`src/rtl/matmul_calc_pkg.sv`:
```
// Shared types for the APB command master: command/response structs, FSM states, bus widths.
// No logic of its own.
package matmul_calc_pkg;

  localparam int BUS_WIDTH  = 32;
  localparam int ADDR_WIDTH = 5;
  localparam int MAX_DIM    = 4;

  typedef struct packed {
    logic                  write;
    logic [ADDR_WIDTH-1:0] addr;
    logic [BUS_WIDTH-1:0]  wdata;
    logic [MAX_DIM-1:0]    strb;
  } apb_cmd_t;

  typedef struct packed {
    logic [BUS_WIDTH-1:0] rdata;
    logic                 slverr;
    logic                 timeout;
  } apb_rsp_t;

  typedef enum logic [1:0] {
    IDLE   = 2'd0,
    SETUP  = 2'd1,
    ACCESS = 2'd2,
    RESP   = 2'd3
  } apb_state_e;

endpackage

```
`src/rtl/apb_cmd_fifo.sv`:
```
// Command queue: registered output, no bypass, so a push is visible one cycle later.
// Flush empties it at the next edge and drops a same-cycle push; full is flagged at DEPTH entries.
module apb_cmd_fifo #(
  parameter int WIDTH = 8,
  parameter int DEPTH = 4
) (
  input  logic                     clk,
  input  logic                     rst_ni,
  input  logic                     push_i,
  input  logic [WIDTH-1:0]         din_i,
  input  logic                     pop_i,
  input  logic                     flush_i,
  output logic [WIDTH-1:0]         dout_o,
  output logic                     full_o,
  output logic                     empty_o,
  output logic [$clog2(DEPTH):0]   count_o
);

  localparam int PW = $clog2(DEPTH);
  localparam int CW = PW + 1;

  logic [WIDTH-1:0] mem_q [DEPTH];
  logic [PW-1:0]    wr_ptr_q, wr_ptr_d;
  logic [PW-1:0]    rd_ptr_q, rd_ptr_d;
  logic [CW-1:0]    count_q, count_d;
  logic             do_push, do_pop;

  assign full_o  = (count_q == CW'(DEPTH));
  assign empty_o = (count_q == '0);
  assign count_o = count_q;
  assign dout_o  = mem_q[rd_ptr_q];

  assign do_push = push_i && !full_o && !flush_i;
  assign do_pop  = pop_i && !empty_o;

  always_comb begin
    wr_ptr_d = wr_ptr_q;
    rd_ptr_d = rd_ptr_q;
    count_d  = count_q;
    if (flush_i) begin
      wr_ptr_d = '0;
      rd_ptr_d = '0;
      count_d  = '0;
    end else begin
      if (do_push) wr_ptr_d = wr_ptr_q + PW'(1);
      if (do_pop)  rd_ptr_d = rd_ptr_q + PW'(1);
      count_d = count_q + CW'(do_push) - CW'(do_pop);
    end
  end

  always_ff @(posedge clk or negedge rst_ni) begin
    if (!rst_ni) begin
      wr_ptr_q <= '0;
      rd_ptr_q <= '0;
      count_q  <= '0;
    end else begin
      wr_ptr_q <= wr_ptr_d;
      rd_ptr_q <= rd_ptr_d;
      count_q  <= count_d;
    end
  end

  // Storage needs no reset: entries are only read once counted valid.
  always_ff @(posedge clk) begin
    if (do_push) mem_q[wr_ptr_q] <= din_i;
  end

endmodule

```
`src/rtl/matmul_apb_master.sv`:
```
// APB requester fed from a command FIFO; minimum 4 cycles per transaction (pop, SETUP, ACCESS, RESP).
// cmd_ready_o follows FIFO not-full; RESP holds until rsp_ready_i; ACCESS is bounded by TIMEOUT cycles.
module matmul_apb_master
  import matmul_calc_pkg::*;
#(
  parameter int BUS_WIDTH  = matmul_calc_pkg::BUS_WIDTH,
  parameter int ADDR_WIDTH = matmul_calc_pkg::ADDR_WIDTH,
  parameter int MAX_DIM    = matmul_calc_pkg::MAX_DIM,
  parameter int CMD_DEPTH  = 4,
  parameter int TIMEOUT    = 16
) (
  input  logic                  clk,
  input  logic                  rst_ni,
  input  logic                  cmd_valid_i,
  output logic                  cmd_ready_o,
  input  apb_cmd_t              cmd_i,
  input  logic                  flush_i,
  output logic                  rsp_valid_o,
  input  logic                  rsp_ready_i,
  output apb_rsp_t              rsp_o,
  output logic                  psel_o,
  output logic                  penable_o,
  output logic                  pwrite_o,
  output logic [ADDR_WIDTH-1:0] paddr_o,
  output logic [BUS_WIDTH-1:0]  pwdata_o,
  output logic [MAX_DIM-1:0]    pstrb_o,
  input  logic [BUS_WIDTH-1:0]  prdata_i,
  input  logic                  pready_i,
  input  logic                  pslverr_i,
  output logic                  busy_o,
  output logic [15:0]           txn_count_o
);

  localparam int TW = $clog2(TIMEOUT + 1);
  localparam int CW = $clog2(CMD_DEPTH) + 1;

  apb_state_e             state_q, state_d;
  apb_cmd_t               hold_q, hold_d;
  apb_rsp_t               rsp_q, rsp_d;
  logic [TW-1:0]          tmo_q, tmo_d;
  logic [15:0]            txn_q, txn_d;

  logic                   fifo_push, fifo_pop, fifo_full, fifo_empty;
  logic [$bits(apb_cmd_t)-1:0] fifo_dout;
  logic [CW-1:0]          fifo_count;

  assign cmd_ready_o = !fifo_full;
  assign fifo_push   = cmd_valid_i && cmd_ready_o;

  apb_cmd_fifo #(
    .WIDTH ($bits(apb_cmd_t)),
    .DEPTH (CMD_DEPTH)
  ) u_fifo (
    .clk     (clk),
    .rst_ni  (rst_ni),
    .push_i  (fifo_push),
    .din_i   (cmd_i),
    .pop_i   (fifo_pop),
    .flush_i (flush_i),
    .dout_o  (fifo_dout),
    .full_o  (fifo_full),
    .empty_o (fifo_empty),
    .count_o (fifo_count)
  );

  always_comb begin
    state_d  = state_q;
    hold_d   = hold_q;
    rsp_d    = rsp_q;
    tmo_d    = tmo_q;
    txn_d    = txn_q;
    fifo_pop = 1'b0;
    case (state_q)
      IDLE: begin
        if (!fifo_empty) begin
          fifo_pop = 1'b1;
          hold_d   = apb_cmd_t'(fifo_dout);
          state_d  = SETUP;
        end
      end
      SETUP: begin
        tmo_d   = '0;
        state_d = ACCESS;
      end
      ACCESS: begin
        if (pready_i) begin
          rsp_d.rdata   = hold_q.write ? '0 : prdata_i;
          rsp_d.slverr  = pslverr_i;
          rsp_d.timeout = 1'b0;
          state_d       = RESP;
        end else if (tmo_q == TW'(TIMEOUT - 1)) begin
          // Slave never answered: synthesise an error response and release the bus.
          rsp_d.rdata   = '0;
          rsp_d.slverr  = 1'b1;
          rsp_d.timeout = 1'b1;
          state_d       = RESP;
        end else begin
          tmo_d = tmo_q + TW'(1);
        end
      end
      RESP: begin
        if (rsp_ready_i) begin
          txn_d   = txn_q + 16'd1;
          state_d = IDLE;
        end
      end
      default: state_d = IDLE;
    endcase
  end

  always_ff @(posedge clk or negedge rst_ni) begin
    if (!rst_ni) begin
      state_q <= IDLE;
      hold_q  <= '0;
      rsp_q   <= '0;
      tmo_q   <= '0;
      txn_q   <= '0;
    end else begin
      state_q <= state_d;
      hold_q  <= hold_d;
      rsp_q   <= rsp_d;
      tmo_q   <= tmo_d;
      txn_q   <= txn_d;
    end
  end

  // Bus outputs decode straight from flops so reset drops psel/penable without a clock.
  assign psel_o      = (state_q == SETUP) || (state_q == ACCESS);
  assign penable_o   = (state_q == ACCESS);
  assign pwrite_o    = hold_q.write;
  assign paddr_o     = hold_q.addr;
  assign pwdata_o    = hold_q.wdata;
  assign pstrb_o     = hold_q.write ? hold_q.strb : '0;
  assign rsp_valid_o = (state_q == RESP);
  assign rsp_o       = rsp_q;
  assign busy_o      = (state_q != IDLE) || (fifo_count != '0);
  assign txn_count_o = txn_q;

endmodule
```
`config.mk`:
```
export PLATFORM = ihp-sg13g2
export DESIGN_NAME = matmul_apb_master
export DESIGN_NICKNAME = d
export VERILOG_FILES = /design/src/rtl/matmul_calc_pkg.sv /design/src/rtl/apb_cmd_fifo.sv /design/src/rtl/matmul_apb_master.sv
export SDC_FILE = /design/constraint.sdc
export NUM_CORES = 1
export LEC_CHECK = 0
export ABC_CLOCK_PERIOD_IN_PS = 1710
export BUFFER_PORTS_ARGS = -buffer_cell sg13g2_buf_2
export CAP_MARGIN = 15
export CORE_AREA = 18 18 219 302
export CTS_BUF_LIST = sg13g2_buf_8
export DETAILED_ROUTE_END_ITERATION = 8
export DIE_AREA = 0 0 237 320
export GPL_ROUTABILITY_DRIVEN = 0
export HOLD_SLACK_MARGIN = 0.08
export SYNTH_ARGS = -nofsm -noshare
export SYNTH_HDL_FRONTEND = slang
export SYNTH_SLANG_ARGS = --single-unit
```
`constraint.sdc`:
```
create_clock -name clk -period 1.71 [get_ports clk]
set_input_delay 0.0855 -clock clk [delete_from_list [all_inputs] [get_ports clk]]
set_output_delay 0.0855 -clock clk [all_outputs]
set_load 0.1 [all_outputs]
```
* After elaboration in Yosys (flattened, before gate mapping)
Memories as Yosys holds them, arrays and structs flattened. A register that Yosys moved wholly into a read port is not among the register bits.
Index checks and enable logic that the tools add are counted.
Widths: inputs -> output; s select.
** Storage, ports and cells
- Register bits :: 64
- Bits in latches :: 0
- RAM bits :: 168
- Bits in read-only memories :: 0
- Output and inout port bits :: 97
- Word-level logic and storage cells :: 71
- Memories kept :: 1
** Operators by class
- $add $sub $neg :: 6
- Multiply operators :: 0
- Div/mod/pow operators :: 0
- Order comparisons :: 0
- Equal/unequal tests :: 10
- Shift operators :: 0
- Muxes and demuxes :: 21
- Bitwise gates (word level) :: 1
- Reductions and logical operators :: 23
** Memory list
- u_fifo.mem_q :: depth 4, bits a word 42, read ports 1, clocked after Yosys merged registers in 1, wr ports 1, line apb_cmd_fifo.sv:22 : logic [WIDTH-1:0] mem_q [DEPTH];
** Operators by type and width (count)
- $mux 34 :: 2
- $mux 32 :: 1
- $add 16x1->16 const B :: 1
- $mux 2 :: 8
- $mux 5 :: 2
- $pmux 5 s2 :: 1
- $reduce_bool 2->1 :: 5
- $pmux 2 s4 :: 1
- $ne 2x2->1 const B :: 3
- $reduce_and 2->1 :: 3
- $reduce_and 3->1 :: 2
- $add 5x1->5 const B :: 1
- $eq 5x4->1 const B :: 1
- $add 2x1->2 const B :: 2
- $eq 2x2->1 const B :: 2
- $logic_and 1x1->1 :: 4
- $logic_not 1->1 :: 4
- $mux 1 :: 4
- $mux 4 :: 1
- $add 3x1->3 :: 1
- $eq 3x3->1 const B :: 1
- $logic_not 3->1 :: 1
- $mux 3 :: 1
- $ne 3x1->1 const B :: 1
- other kinds (7) :: 8

* Longest topological paths before layout
Gate-level depths: netlist of the first run.
- Depth after elaboration :: 8
- Depth in mapped cells :: 8
- Depth with buffers taken out :: 4

* Modules after synthesis
From an unflattened synthesis of the first run, not the netlist that was laid out.
** Second synthesis, totals
- Cells, all modules :: 816
- Area, all modules :: 21995.9 sq um
** Modules (own cells, without submodules)
- apb_cmd_fifo :: instances 1, cells each 464, area an instance 14339.2 sq um, seq. area each 8573.0 sq um
- matmul_apb_master :: instances 1, cells each 352, area an instance 7656.8 sq um, seq. area each 4849.9 sq um

* Least setup slack after synthesis of the first run
No wires, ideal clock.
- Kind :: register -> register
- Start :: reg txn_q[3] (netlist: txn_count_o[3])
- End :: reg txn_q[11] (netlist: txn_count_o[11])
- Library setup time :: 138 ps
- Data arrival time :: 1216 ps
- Setup slack :: 356 ps
- Cell stages (with the launch flop) :: 6
- Buffers on the path :: 1
- Period minus slack after synthesis :: 1354 ps
- Cell sequence :: dfrbpq_1 > nand4_1 > nor4_1 > buf_4 > nand4_1 > xnor2_1
** Between the ends
- Cells in the longest elaborated chain, start to end :: 1
** RTL lines
- start, declared :: line matmul_apb_master.sv:41 : logic [15:0] txn_q, txn_d;
- start signal, assigned :: line matmul_apb_master.sv:123 : txn_q <= txn_d;
- $add 16x1->16 :: line matmul_apb_master.sv:103 : txn_d = txn_q + 16'd1;
No other way between the ends.
A chain may end at the register's enable or synchronous reset.

* Worst setup path in the final report of the first run
- Start :: reg u_fifo.count_q[0] (netlist: u_fifo.count_o[0])
- End :: mem u_fifo.mem_q[2][39] (netlist bit)
** Between the ends
- Cells in the longest elaborated chain, start to end :: 7
** RTL lines
- start, declared :: line apb_cmd_fifo.sv:25 : logic [CW-1:0] count_q, count_d;
- start signal, assigned :: line apb_cmd_fifo.sv:59 : count_q <= count_d;
- $eq 3x3->1 * :: line apb_cmd_fifo.sv:28 : assign full_o = (count_q == CW'(DEPTH));
- $logic_not 1->1 * :: line apb_cmd_fifo.sv:33, matmul_apb_master.sv:47
- $logic_and 1x1->1 :: line matmul_apb_master.sv:48 : assign fifo_push = cmd_valid_i && cmd_ready_o;
- $logic_and 1x1->1 * (2 in series) :: line apb_cmd_fifo.sv:33 : assign do_push = push_i && !full_o && !flush_i;
- $mux 1 * :: line apb_cmd_fifo.sv:65 : if (do_push) mem_q[wr_ptr_q] <= din_i;
- $mux 1 (not written as such) * :: line apb_cmd_fifo.sv:65
- end, declared :: line apb_cmd_fifo.sv:22
Mark *: on every way between the ends. The rest lies on a longest branch, timed or not.

==> results.rst, run 1 <==
.. list-table::
   :header-rows: 1

   * - Metric
     - Value
   * - Portion of the clock cycle consumed by the worst path in the final layout
     - 80.6%
   * - Clock-pin slew on the worst setup and hold paths
     - approximately 0.030 ns
   * - Gate family responsible for the most delay along the worst path
     - buffers and inverters
   * - Worst path required time
     - roughly 1.9 ns
   * - Top_reg_cell synth
     - sg13g2_dfrbpq_1
   * - Sequential area share after synthesis
     - 60.2%
   * - Hold buffer count at cts
     - 78
   * - Most common cell after layout, fill and taps aside
     - sg13g2_dfrbpq_1
   * - Reg-to-Reg End
     - u_fifo.mem_q[2][39]
   * - Via density per instance
     - 5.68
   * - Ranking of synthesized cells by area
     - sg13g2_dfrbpq_1, sg13g2_mux2_1, sg13g2_mux4_1
   * - Wire length of the first global-routing pass
     - 58300 um
   * - Register-to-register setup slack
     - 0.33 ns
   * - Max-slew violations
     - 0
   * - I/O Pins
     - 178
   * - Synthesis-to-layout area growth
     - 21.1%
   * - Sequence of cells on the critical path
     - nor2_2 -> a21o_1 -> nor4_2 -> buf_1 -> buf_2 -> mux2_1
   * - Worst r2r src
     - u_fifo.count_o[0]
   * - Average wire length per cell after detail routing
     - 30.4 um
   * - Highest attainable clock frequency
     - 726 MHz
   * - Detail Route Metal3 WL
     - 17700 um
   * - Maximum clock path buffer count
     - 3
   * - Unrepaired setup endpoints after global routing
     - no
   * - Routed length on Metal4
     - 224 um
   * - Run status
     - finished, final reports clean
   * - Fillers
     - 3028
   * - TritonCTS clock tree
     - done
   * - Overall routed net length
     - a little under 40000 um
   * - CTS buffer count
     - 44
   * - Setup crit end kind
     - flop
   * - Unique masters post-synth
     - 36
   * - Share of layout cells above drive strength 1
     - a little over a quarter
   * - Yosys top cell by area
     - sg13g2_dfrbpq_1
   * - Sum of negative setup slack
     - 0 ns
   * - Yosys warns
     - 1
   * - Metal2 global-route usage
     - 15.9%
   * - Critical path peak fanout
     - 8
   * - Residual antenna-violating net count after detailed routing
     - 0
   * - Worst hold path cell count
     - 4
   * - Number of global-route vias before repair
     - 8035
   * - Tot GR Track Use
     - 6.59%
   * - Data arrival time of the critical path
     - 1.54 ns
   * - DR vias
     - 7249
   * - Power density over the cells
     - between 800 and 900 mW/mm^2
   * - Endpoint with the worst hold slack
     - u_fifo.count_o[2]
   * - Number of nets in the finished design
     - 1352
   * - Path type of the worst setup path
     - reg -> reg
   * - Die Y-Extent
     - ~320 um
   * - Utilization after layout
     - 48.1%
   * - Antenna Diode Count
     - 0
   * - Detail Placement HPWL
     - 29000 um
   * - VDD IR-drop max
     - 15500 uV
   * - Portion of synthesized cell area occupied by the leading cell type
     - about three fifths
   * - Synthesized area per cell
     - 27.4 sq um
   * - Die width
     - 237 um
   * - Root buffer cell
     - sg13g2_buf_8
   * - H-tree levels
     - 3
   * - Remaining Overflow, GRT
     - 0
   * - FP Rows
     - 74
   * - Die Outline Area
     - 0.0758 sq mm
   * - Number of cells produced by synthesis
     - 815
   * - Minimum period implied by the final worst setup slack
     - about 1.4 ns
   * - Number of max-cap violations
     - 0
   * - Clock sink total
     - 274
   * - Max incr delay on CP
     - 0.25 ns
   * - Largest net degree at the start of global routing
     - 9
   * - Core Box Area
     - 0.0561 sq mm
   * - Highest-count cells in the layout ignoring fill and taps
     - sg13g2_dfrbpq_1, sg13g2_buf_2, sg13g2_tiehi
   * - Initial cell density of the core
     - 39.7%
   * - Pins over their fanout limit
     - 0
   * - Layer with the highest usage
     - Metal2
   * - Buf/Inv on CP
     - 2
   * - Drt initial violations
     - 258
   * - Global routing Metal4 resource utilization
     - 0%
   * - Buffers added on ports
     - 177
   * - Final routed DRC violation total
     - 0
   * - Leakage power
     - 2020 nW
   * - Antenna violations before repair
     - 0
   * - Resized Gates After CTS
     - 0
   * - Length of the first detailed-routing pass in iterations
     - 4
   * - Number of register bits inferred by synthesis
     - approximately 270
   * - Worst setup skew after layout
     - 0.00569 ns
   * - Area of the mapped netlist
     - 0.0223 sq mm
   * - Class of the tightest hold or removal check
     - in -> reg
   * - Tapcell count
     - 0
   * - Number of endpoints failing setup at the final stage
     - 0
   * - Metal3 Resource Use GR
     - 10.9%
   * - Worst Hold Launch
     - cmd_valid_i
   * - Clock latency of the later-clocked register in the worst-skew pair
     - 0.29 ns
   * - Total count of hold-check failures in the final report
     - 0
   * - Wire length on Metal2
     - 20800 um
   * - Number of instances in the placed design
     - 1147
   * - CP startpoint kind
     - flop
   * - CP max stage cell
     - sg13g2_dfrbpq_1
   * - Worst Tran Pin Value
     - 0.337 ns
   * - Post-CTS setup-driven buffer insertion count
     - 0
   * - Slew HR
     - slightly below 90%
   * - Final std cells w/o fill
     - 1276
   * - Depth of the worst register-to-register path
     - 6
-- flip-flops by register name, summed over array words and instances (netlist names), 3 cells and up --
name / cells
u_fifo.mem_q: 168
paddr_o: 5
u_fifo.count_o: 3
hold_q: 4
rsp_o: 34
txn_count_o: 16
pwdata_o: 32
tmo_q: 5
-- per-layer routing --
| metal | part of all wire [%] | vias to the layer above |
|---|---|---|
| Metal3 | 46 | 42 |
| Metal2 | 54 | 3316 |
| Metal1 | - | 3891 |
| Metal5 | 0 | - |
| Metal4 | 0.58 | 0 |
-- stage by stage --
| stage | setup WS (ns) | power (mW) | hold slack (ns) | cell area (sq um) |
|---|---|---|---|---|
| 2_1_floorplan | 0.356 | 17.8 | 0.167 | 23500 |
| 3_3_place_gp | 0.349 | 19.1 | 0.266 | 24600 |
| 3_5_place_dp | 0.344 | 19.2 | 0.259 | 24600 |
| 4_1_cts | 0.327 | 23.0 | 0.103 | 27000 |
| 5_1_grt | 0.212 | 23.7 | 0.0932 | 27000 |
| 6_report | 0.332 | 22.9 | 0.136 | 27000 |
-- power breakdown --
| part | total, mW | switching [mW] | internal (mW) |
|---|---|---|---|
| clock network | 3.73 | 1.61 | 2.12 |
| logic | 6.83 | 4.47 | 2.37 |
| registers | 12.3 | 0.790 | 11.5 |
-- Yosys cell counts, types with 5 or more instances --
| library cell | number |
|---|---|
| sg13g2_dfrbpq_1 | 274 |
| sg13g2_mux2_1 | 139 |
| sg13g2_mux2_2 | 71 |
| sg13g2_buf_1 | 48 |
| sg13g2_mux4_1 | 42 |
| sg13g2_and2_1 | 39 |
| sg13g2_a21o_1 | 34 |
| sg13g2_xnor2_1 | 17 |
| sg13g2_buf_2 | 16 |
| sg13g2_inv_1 | 13 |
| sg13g2_buf_8 | 12 |
| sg13g2_nand2_1 | 12 |
| sg13g2_buf_4 | 11 |
| sg13g2_a21oi_1 | 10 |
| sg13g2_nor2_1 | 10 |
| sg13g2_nand3_1 | 9 |
| sg13g2_buf_16 | 8 |
| sg13g2_o21ai_1 | 6 |
| sg13g2_a221oi_1 | 5 |
-- layout make-up --
cell class	instances	area [sq um]	area share, %
Clock buffer	49	1160	4.28
Clock inverter	2	18.1	0.0672
Inverter	13	70.8	0.262
Multi-Input combinational cell	432	7500	27.8
Sequential cell	274	13400	49.7
Tie cell	168	1220	4.52
Timing Repair Buffer	338	3610	13.4
-- cells by family (layout without fill, tap and decap cells) --
group / after synthesis / after routing / synth area share (%)
flip-flops: 274 / 274 / 60.2
multiplexers: 252 / 252 / 24.8
buffers and inverters: 108 / 402 / 6.14
AND/OR/NAND/NOR: 104 / 104 / 4.52
AO/OA/AOI/OAI: 55 / 55 / 2.91
XOR/XNOR: 21 / 21 / 1.37
other: 1 / 168 / 0.0325
-- worst register-to-register path: cells and delay by family, from the launching register on --
family	cells	stage delay, ns
AOI/OAI and AO/OA	1	0.18
DFF	1	0.25
buffers and inverters	2	0.43
muxes	1	0.19
and+or+nand+nor	2	0.21
-- worst max path at each step --
stage	startpoint	to	cells past startpoint
after floorplan	txn_count_o[3]	txn_count_o[11]	5
after global placement	state_q[1]	rsp_o[17]	7
after detailed placement	u_fifo.count_o[0]	u_fifo.mem_q[2][39]	6
after CTS	u_fifo.count_o[0]	u_fifo.mem_q[0][19]	5
after global routing	state_q[1]	rsp_o[15]	7
final	u_fifo.count_o[0]	u_fifo.mem_q[2][39]	6
Power figures use the tool's default switching activity.
==> run 2: changes to the inputs <==
--- a/config.mk
+++ b/config.mk
@@ -5,7 +5,7 @@
 export SDC_FILE = /design/constraint.sdc
 export NUM_CORES = 1
 export LEC_CHECK = 0
-export ABC_CLOCK_PERIOD_IN_PS = 1710
+export ABC_CLOCK_PERIOD_IN_PS = 1450
 export BUFFER_PORTS_ARGS = -buffer_cell sg13g2_buf_2
 export CAP_MARGIN = 15
 export CORE_AREA = 18 18 219 302
==> constraint.sdc (replaced) <==
create_clock -name clk -period 1.45 [get_ports clk]
set_input_delay 0.0725 -clock clk [delete_from_list [all_inputs] [get_ports clk]]
set_output_delay 0.0725 -clock clk [all_outputs]
set_load 0.1 [all_outputs]
==> results.rst, run 2 (synthesized netlist as in run 1, its figures left out) <==
.. list-table::
   :header-rows: 1

   * - Metric
     - Value
   * - TritonCTS clock tree
     - done
   * - Tot GR Track Use
     - 6.83%
   * - Register-to-register setup slack
     - 0.08 ns
   * - Root buffer cell
     - sg13g2_buf_8
   * - Class of the tightest hold or removal check
     - in -> async
   * - Most common cell after layout, fill and taps aside
     - sg13g2_dfrbpq_1
   * - Max-slew violations
     - 0
   * - Slew HR
     - 83.8%
   * - Run status
     - finished, final reports clean
   * - Initial cell density of the core
     - 39.7%
   * - Largest net degree at the start of global routing
     - 9
   * - Number of endpoints failing setup at the final stage
     - 0
   * - Worst path required time
     - 1.62 ns
   * - Minimum period implied by the final worst setup slack
     - 1.37 ns
   * - Placed cell areas
     - 0.0247 sq mm
   * - Worst Tran Pin Value
     - 0.405 ns
   * - Core Box Area
     - 0.0561 sq mm
   * - Depth of the worst register-to-register path
     - 6
   * - PnR Total Power
     - between 20 and 30 mW
   * - CTS buffer count
     - 44
   * - DR vias
     - slightly above 7k
   * - Resized Gates After CTS
     - 0
   * - Crit path to
     - u_fifo.mem_q[3][22]
   * - Reg with most FFs
     - u_fifo.mem_q
   * - Worst r2r src
     - u_fifo.count_o[1]
   * - Number of flip-flops in the largest register
     - approximately 170
   * - Clock-pin slew on the worst setup and hold paths
     - 0.03 ns
   * - Number of max-cap violations
     - 0
   * - Maximum clock path buffer count
     - 3
   * - Die Y-Extent
     - between 300 and 400 um
   * - Antenna violations before repair
     - 0
   * - Setup crit end kind
     - flop
   * - Number of nets in the finished design
     - approximately 1.4k
   * - Power density over the cells
     - 995 mW/mm^2
   * - FP Rows
     - 74
   * - H-tree levels
     - 3
   * - VDD IR-drop max
     - 12000 uV
   * - Number of instances in the placed design
     - 1152
   * - Share of layout cells above drive strength 1
     - 26.8%
   * - Average wire length per cell after detail routing
     - 31.1 um
   * - Via density per instance
     - 5.63
   * - Number of global-route vias before repair
     - 8115
   * - Post-route cell area
     - ~0.027 sq mm
   * - Final std cells w/o fill
     - 1282
   * - Reg-to-Reg End
     - u_fifo.mem_q[3][22]
   * - Data arrival time of the critical path
     - 1.54 ns
   * - Detail Placement HPWL
     - a little under 30000 um
   * - Highest attainable clock frequency
     - 733 MHz
   * - Remaining Overflow, GRT
     - 0
   * - Die width
     - 237 um
   * - CP startpoint kind
     - flop
   * - Die Outline Area
     - 0.0758 sq mm
   * - Leakage power
     - 2020 nW
   * - Unrepaired setup endpoints after global routing
     - no
   * - Pins over their fanout limit
     - 0
   * - Sum of negative setup slack
     - 0 ns
   * - Clock sink total
     - 274
   * - Highest-count cells in the layout ignoring fill and taps
     - sg13g2_dfrbpq_1, sg13g2_buf_2, sg13g2_tiehi
   * - Fillers
     - slightly above 3k
   * - Critical path peak fanout
     - 8
   * - Buffers added on ports
     - 177
   * - Hold Worst Slack
     - roughly 0.16 ns
   * - Clock latency of the later-clocked register in the worst-skew pair
     - 0.29 ns
   * - Synthesis-to-layout area growth
     - 21.9%
   * - Tapcell count
     - 0
   * - Antenna Diode Count
     - 0
   * - Residual antenna-violating net count after detailed routing
     - 0
   * - Path type of the worst setup path
     - reg -> reg
   * - Critical path launch point
     - u_fifo.count_o[1]
   * - I/O Pins
     - 178
   * - Overall routed net length
     - 39900 um
   * - Final routed DRC violation total
     - 0
   * - Worst setup skew after layout
     - 0.00844 ns
   * - Total count of hold-check failures in the final report
     - 0
   * - Portion of the clock cycle consumed by the worst path in the final layout
     - between 90% and 100%
   * - Length of the first detailed-routing pass in iterations
     - 4
   * - Wire length of the first global-routing pass
     - 59900 um
   * - Drt initial violations
     - 311
-- run 2: timing repair --
| item | 4_1_cts | 5_1_grt |
|---|---|---|
| setup buffers | 0 | 0 |
| hold buffers | 79 | 0 |
| hold endpoints to repair | 209 | 0 |
-- run 2: layout make-up --
class	count	area, sq um	area share, %
Clock buffer	49	1160	4.25
Clock inverter	2	16.3	0.0600
Inverter	13	70.8	0.260
Multi-Input combinational cell	432	7500	27.6
Sequential cell	274	13400	49.4
Tie cell	168	1220	4.48
Timing Repair Buffer	344	3810	14.0
-- run 2: worst max-delay path, stage by stage (launching register included) --
cell and delay (ns):
sg13g2_dfrbpq_1 0.24, sg13g2_nor2_2 0.08, sg13g2_a21o_1 0.18, sg13g2_nor4_2 0.15
sg13g2_buf_1 0.21, sg13g2_buf_2 0.20, sg13g2_mux2_1 0.19
-- run 2: through the flow --
stage	setup WS [ns]	util, %
after floorplan	0.0962	-
after global placement	0.104	44.1
after detailed placement	0.0780	44.1
after CTS	0.0687	48.5
after global routing	0.00457	48.5
final	0.0848	48.5
-- run 2: worst min path at each step --
stage	start	to
finish	rst_ni	txn_count_o[6]
global route	rst_ni	txn_count_o[6]
CTS	rst_ni	txn_count_o[6]
detailed placement	rsp_ready_i	state_q[0]
global placement	rsp_ready_i	state_q[0]
floorplan	rsp_ready_i	state_q[0]
-- run 2: per-layer routing --
layer,wire length (um),vias to the layer above,global-route usage [%]
Metal5,0,-,0
Metal4,388,0,0.0894
Metal3,17900,52,10.9
Metal2,21600,3264,16.9
Metal1,-,3903,-
-- run 2: power breakdown --
group          switching, mW  internal, mW  total (mW)
clock                   1.92          2.50        4.42
combinational           5.27          2.83        8.11
sequential             0.939          13.6        14.5
total                   8.13          18.9        27.1
==> run 3: changes to the inputs <==
--- a/config.mk
+++ b/config.mk
@@ -5,13 +5,14 @@
 export SDC_FILE = /design/constraint.sdc
 export NUM_CORES = 1
 export LEC_CHECK = 0
+export ABC_AREA = 1
 export ABC_CLOCK_PERIOD_IN_PS = 1450
 export BUFFER_PORTS_ARGS = -buffer_cell sg13g2_buf_2
 export CAP_MARGIN = 15
-export CORE_AREA = 18 18 219 302
+export CORE_AREA = 18 18 218 300
 export CTS_BUF_LIST = sg13g2_buf_8
 export DETAILED_ROUTE_END_ITERATION = 8
-export DIE_AREA = 0 0 237 320
+export DIE_AREA = 0 0 236 318
 export GPL_ROUTABILITY_DRIVEN = 0
 export HOLD_SLACK_MARGIN = 0.08
 export SYNTH_ARGS = -nofsm -noshare
==> results.rst, run 3 <==
.. list-table::
   :header-rows: 1

   * - Metric
     - Value
   * - Synthesis-to-layout area growth
     - 26.0%
   * - VDD IR-drop max
     - around 12000 uV
   * - Portion of the clock cycle consumed by the worst path in the final layout
     - 92.0%
   * - DR vias
     - 9932
   * - Ranking of synthesized cells by area
     - sg13g2_dfrbpq_1, sg13g2_o21ai_1, sg13g2_nand2_1
   * - PnR Total Power
     - 26.3 mW
   * - Antenna violations before repair
     - 0
   * - Total count of hold-check failures in the final report
     - 0
   * - Number of endpoints failing setup at the final stage
     - 0
   * - Share of layout cells above drive strength 1
     - 14.7%
   * - Placed cell areas
     - roughly 0.025 sq mm
   * - Number of nets in the finished design
     - around 1.9k
   * - Gate family responsible for the most delay along the worst path
     - simple AND/OR/NAND/NOR gates
   * - Fillers
     - 3205
   * - Data arrival time of the critical path
     - 1.50 ns
   * - Pins over their fanout limit
     - 0
   * - Power density over the cells
     - 947 mW/mm^2
   * - Overall routed net length
     - around 44000 um
   * - CTS buffer count
     - 44
   * - Unique masters post-synth
     - 22
   * - FP Rows
     - 74
   * - Worst path required time
     - 1.62 ns
   * - Sequential area share after synthesis
     - 60.9%
   * - Residual antenna-violating net count after detailed routing
     - 0
   * - Setup crit end kind
     - flop
   * - Yosys top cell by area
     - sg13g2_dfrbpq_1
   * - Detail Placement HPWL
     - roughly 33000 um
   * - Highest attainable clock frequency
     - 750 MHz
   * - Sum of negative setup slack
     - 0 ns
   * - Buf/Inv on CP
     - 0
   * - Slew HR
     - 86.9%
   * - Post-route cell area
     - around 0.028 sq mm
   * - Yosys warns
     - 1
   * - I/O Pins
     - 178
   * - Number of max-cap violations
     - 0
   * - Minimum period implied by the final worst setup slack
     - 1.33 ns
   * - Highest-count cells in the layout ignoring fill and taps
     - sg13g2_o21ai_1, sg13g2_dfrbpq_1, sg13g2_buf_2
   * - Leakage power
     - 1920 nW
   * - Top_reg_cell synth
     - sg13g2_dfrbpq_1
   * - H-tree levels
     - 3
   * - Reg with most FFs
     - u_fifo.mem_q
   * - Root buffer cell
     - sg13g2_buf_8
   * - Length of the first detailed-routing pass in iterations
     - 4
   * - Clock sink total
     - between 200 and 300
   * - Tot GR Track Use
     - approximately 7.6%
   * - Detail Route Metal3 WL
     - 18800 um
   * - Critical path peak fanout
     - 4
   * - Clock-pin slew on the worst setup and hold paths
     - 0.03 ns
   * - Initial cell density of the core
     - about two fifths
   * - Antenna Diode Count
     - 0
   * - Maximum clock path buffer count
     - 3
   * - Unrepaired setup endpoints after global routing
     - yes
   * - Remaining Overflow, GRT
     - 0
   * - Area of the mapped netlist
     - 0.0221 sq mm
   * - Die Y-Extent
     - ~320 um
   * - CP max stage cell
     - sg13g2_dfrbpq_1
   * - Largest net degree at the start of global routing
     - 9
   * - Max incr delay on CP
     - 0.22 ns
   * - Number of register bits inferred by synthesis
     - 274
   * - TritonCTS clock tree
     - done
   * - Average wire length per cell after detail routing
     - 24.3 um
   * - Worst setup skew after layout
     - 0.00808 ns
   * - Die width
     - ~240 um
   * - Via density per instance
     - about 5.4
   * - Wire length on Metal2
     - 24400 um
   * - Buffers added on ports
     - 177
   * - Synthesized area per cell
     - 16.9 sq um
   * - Tapcell count
     - 0
   * - Drt initial violations
     - 535
   * - Number of cells produced by synthesis
     - 1307
   * - Number of global-route vias before repair
     - 10.2k
   * - Final routed DRC violation total
     - 0
   * - Path type of the worst setup path
     - reg -> reg
   * - Number of flip-flops in the largest register
     - approximately 170
   * - Most common cell after layout, fill and taps aside
     - sg13g2_o21ai_1
   * - CP startpoint kind
     - flop
   * - Commonest cells post-synth
     - sg13g2_o21ai_1, sg13g2_dfrbpq_1, sg13g2_nand2_1
   * - Portion of synthesized cell area occupied by the leading cell type
     - 60.9%
   * - Clock latency of the later-clocked register in the worst-skew pair
     - slightly below 0.3 ns
   * - Most frequent cell after synthesis
     - sg13g2_o21ai_1
   * - Die Outline Area
     - 0.0750 sq mm
   * - Sequence of cells on the critical path
     - nand2_2 -> nor2_2 -> nand4_1 -> nor3_2 -> nand4_1 -> nor3_2 -> nand3_1 -> nand2_1
   * - Run status
     - finished, final reports clean
   * - Routed length on Metal4
     - 1060 um
   * - Wire length of the first global-routing pass
     - around 68000 um
   * - Max-slew violations
     - 0
   * - Core Box Area
     - between 0.05 and 0.06 sq mm
   * - Worst Tran Pin Value
     - between 0.3 and 0.4 ns
   * - Class of the tightest hold or removal check
     - in -> reg
   * - Hold Worst Slack
     - 0.136 ns
run 3: cell count changes after synthesis, moves of 15 or more:
cell,before,now
sg13g2_o21ai_1,6,329
sg13g2_nand2_1,12,184
sg13g2_inv_1,13,154
sg13g2_mux2_1,139,44
sg13g2_buf_1,48,121
sg13g2_mux2_2,71,0
sg13g2_nor2_1,10,68
sg13g2_a21oi_1,10,58
sg13g2_mux4_1,42,0
sg13g2_and2_1,39,0
sg13g2_a21o_1,34,0
sg13g2_nand3_1,9,42
sg13g2_buf_2,16,1
run 3: cell families after synthesis:
family	count (synthesis)	share of synthesized area, %
compound gates	388	16.0
xor+xnor	11	0.724
buf+inv	276	7.82
flops	274	60.9
mux	44	3.62
other cells	1	0.0329
simple gates	313	11.0
run 3: worst paths after layout:
check / start / slack [ns] / to / depth (start not counted)
worst max-delay path: state_q[0] / 0.12 / txn_count_o[14] / 8
worst min-delay path: cmd_valid_i / 0.14 / u_fifo.count_o[0] / 4
worst max register to register: state_q[0] / 0.12 / txn_count_o[14] / 8
worst min register to register: tmo_q[4] / 0.28 / tmo_q[4] / 1
max in group asynchronous: rst_ni / 0.52 / pwdata_o[26] / 4
min in group asynchronous: rst_ni / 0.40 / rsp_o[14] / 2
run 3: worst reg2reg max path: cells and delay by family, from the launching register on:
kind / cells / stage delay, ns
simple gates: 8 / 0.98
flops: 1 / 0.22
run 3: area by class of cell:
class | count | area, sq um | share of cell area, %
Clock buffer | 49 | 1160 | 4.16
Clock inverter | 1 | 18.1 | 0.0653
Inverter | 154 | 842 | 3.03
Multi-Input combinational cell | 756 | 6910 | 24.9
Sequential cell | 274 | 13400 | 48.3
Tie cell | 168 | 1220 | 4.39
Timing Repair Buffer | 423 | 4210 | 15.2
run 3: metal layers:
layer / track usage (%) / part of all wire, %
Metal5: 0 / 0
Metal4: 0.0395 / 2.4
Metal3: 11.6 / 42
Metal2: 19.6 / 55
run 3: what timing repair did:
item / in CTS / in global routing
hold endpoints to repair: 214 / 0
gates resized for setup: 0 / 6
setup buffers: 0 / 2
hold buffers: 79 / 0
setup endpoints to repair: 0 / 42
run 3: through the flow:
stage	utilization [%]	setup WS, ns	instances
final	49.8	0.116	1825
after global placement	45.3	0.115	1694
after detailed placement	45.3	0.0571	1694
after CTS	49.7	0.0572	1823
after global routing	49.8	-0.00210	1825
after floorplan	-	-0.0492	1474
run 3: report_power, final:
group          switching, mW  internal, mW
combinational           5.33          2.12
sequential             0.858          13.6
clock                   1.93          2.50
total                   8.11          18.2
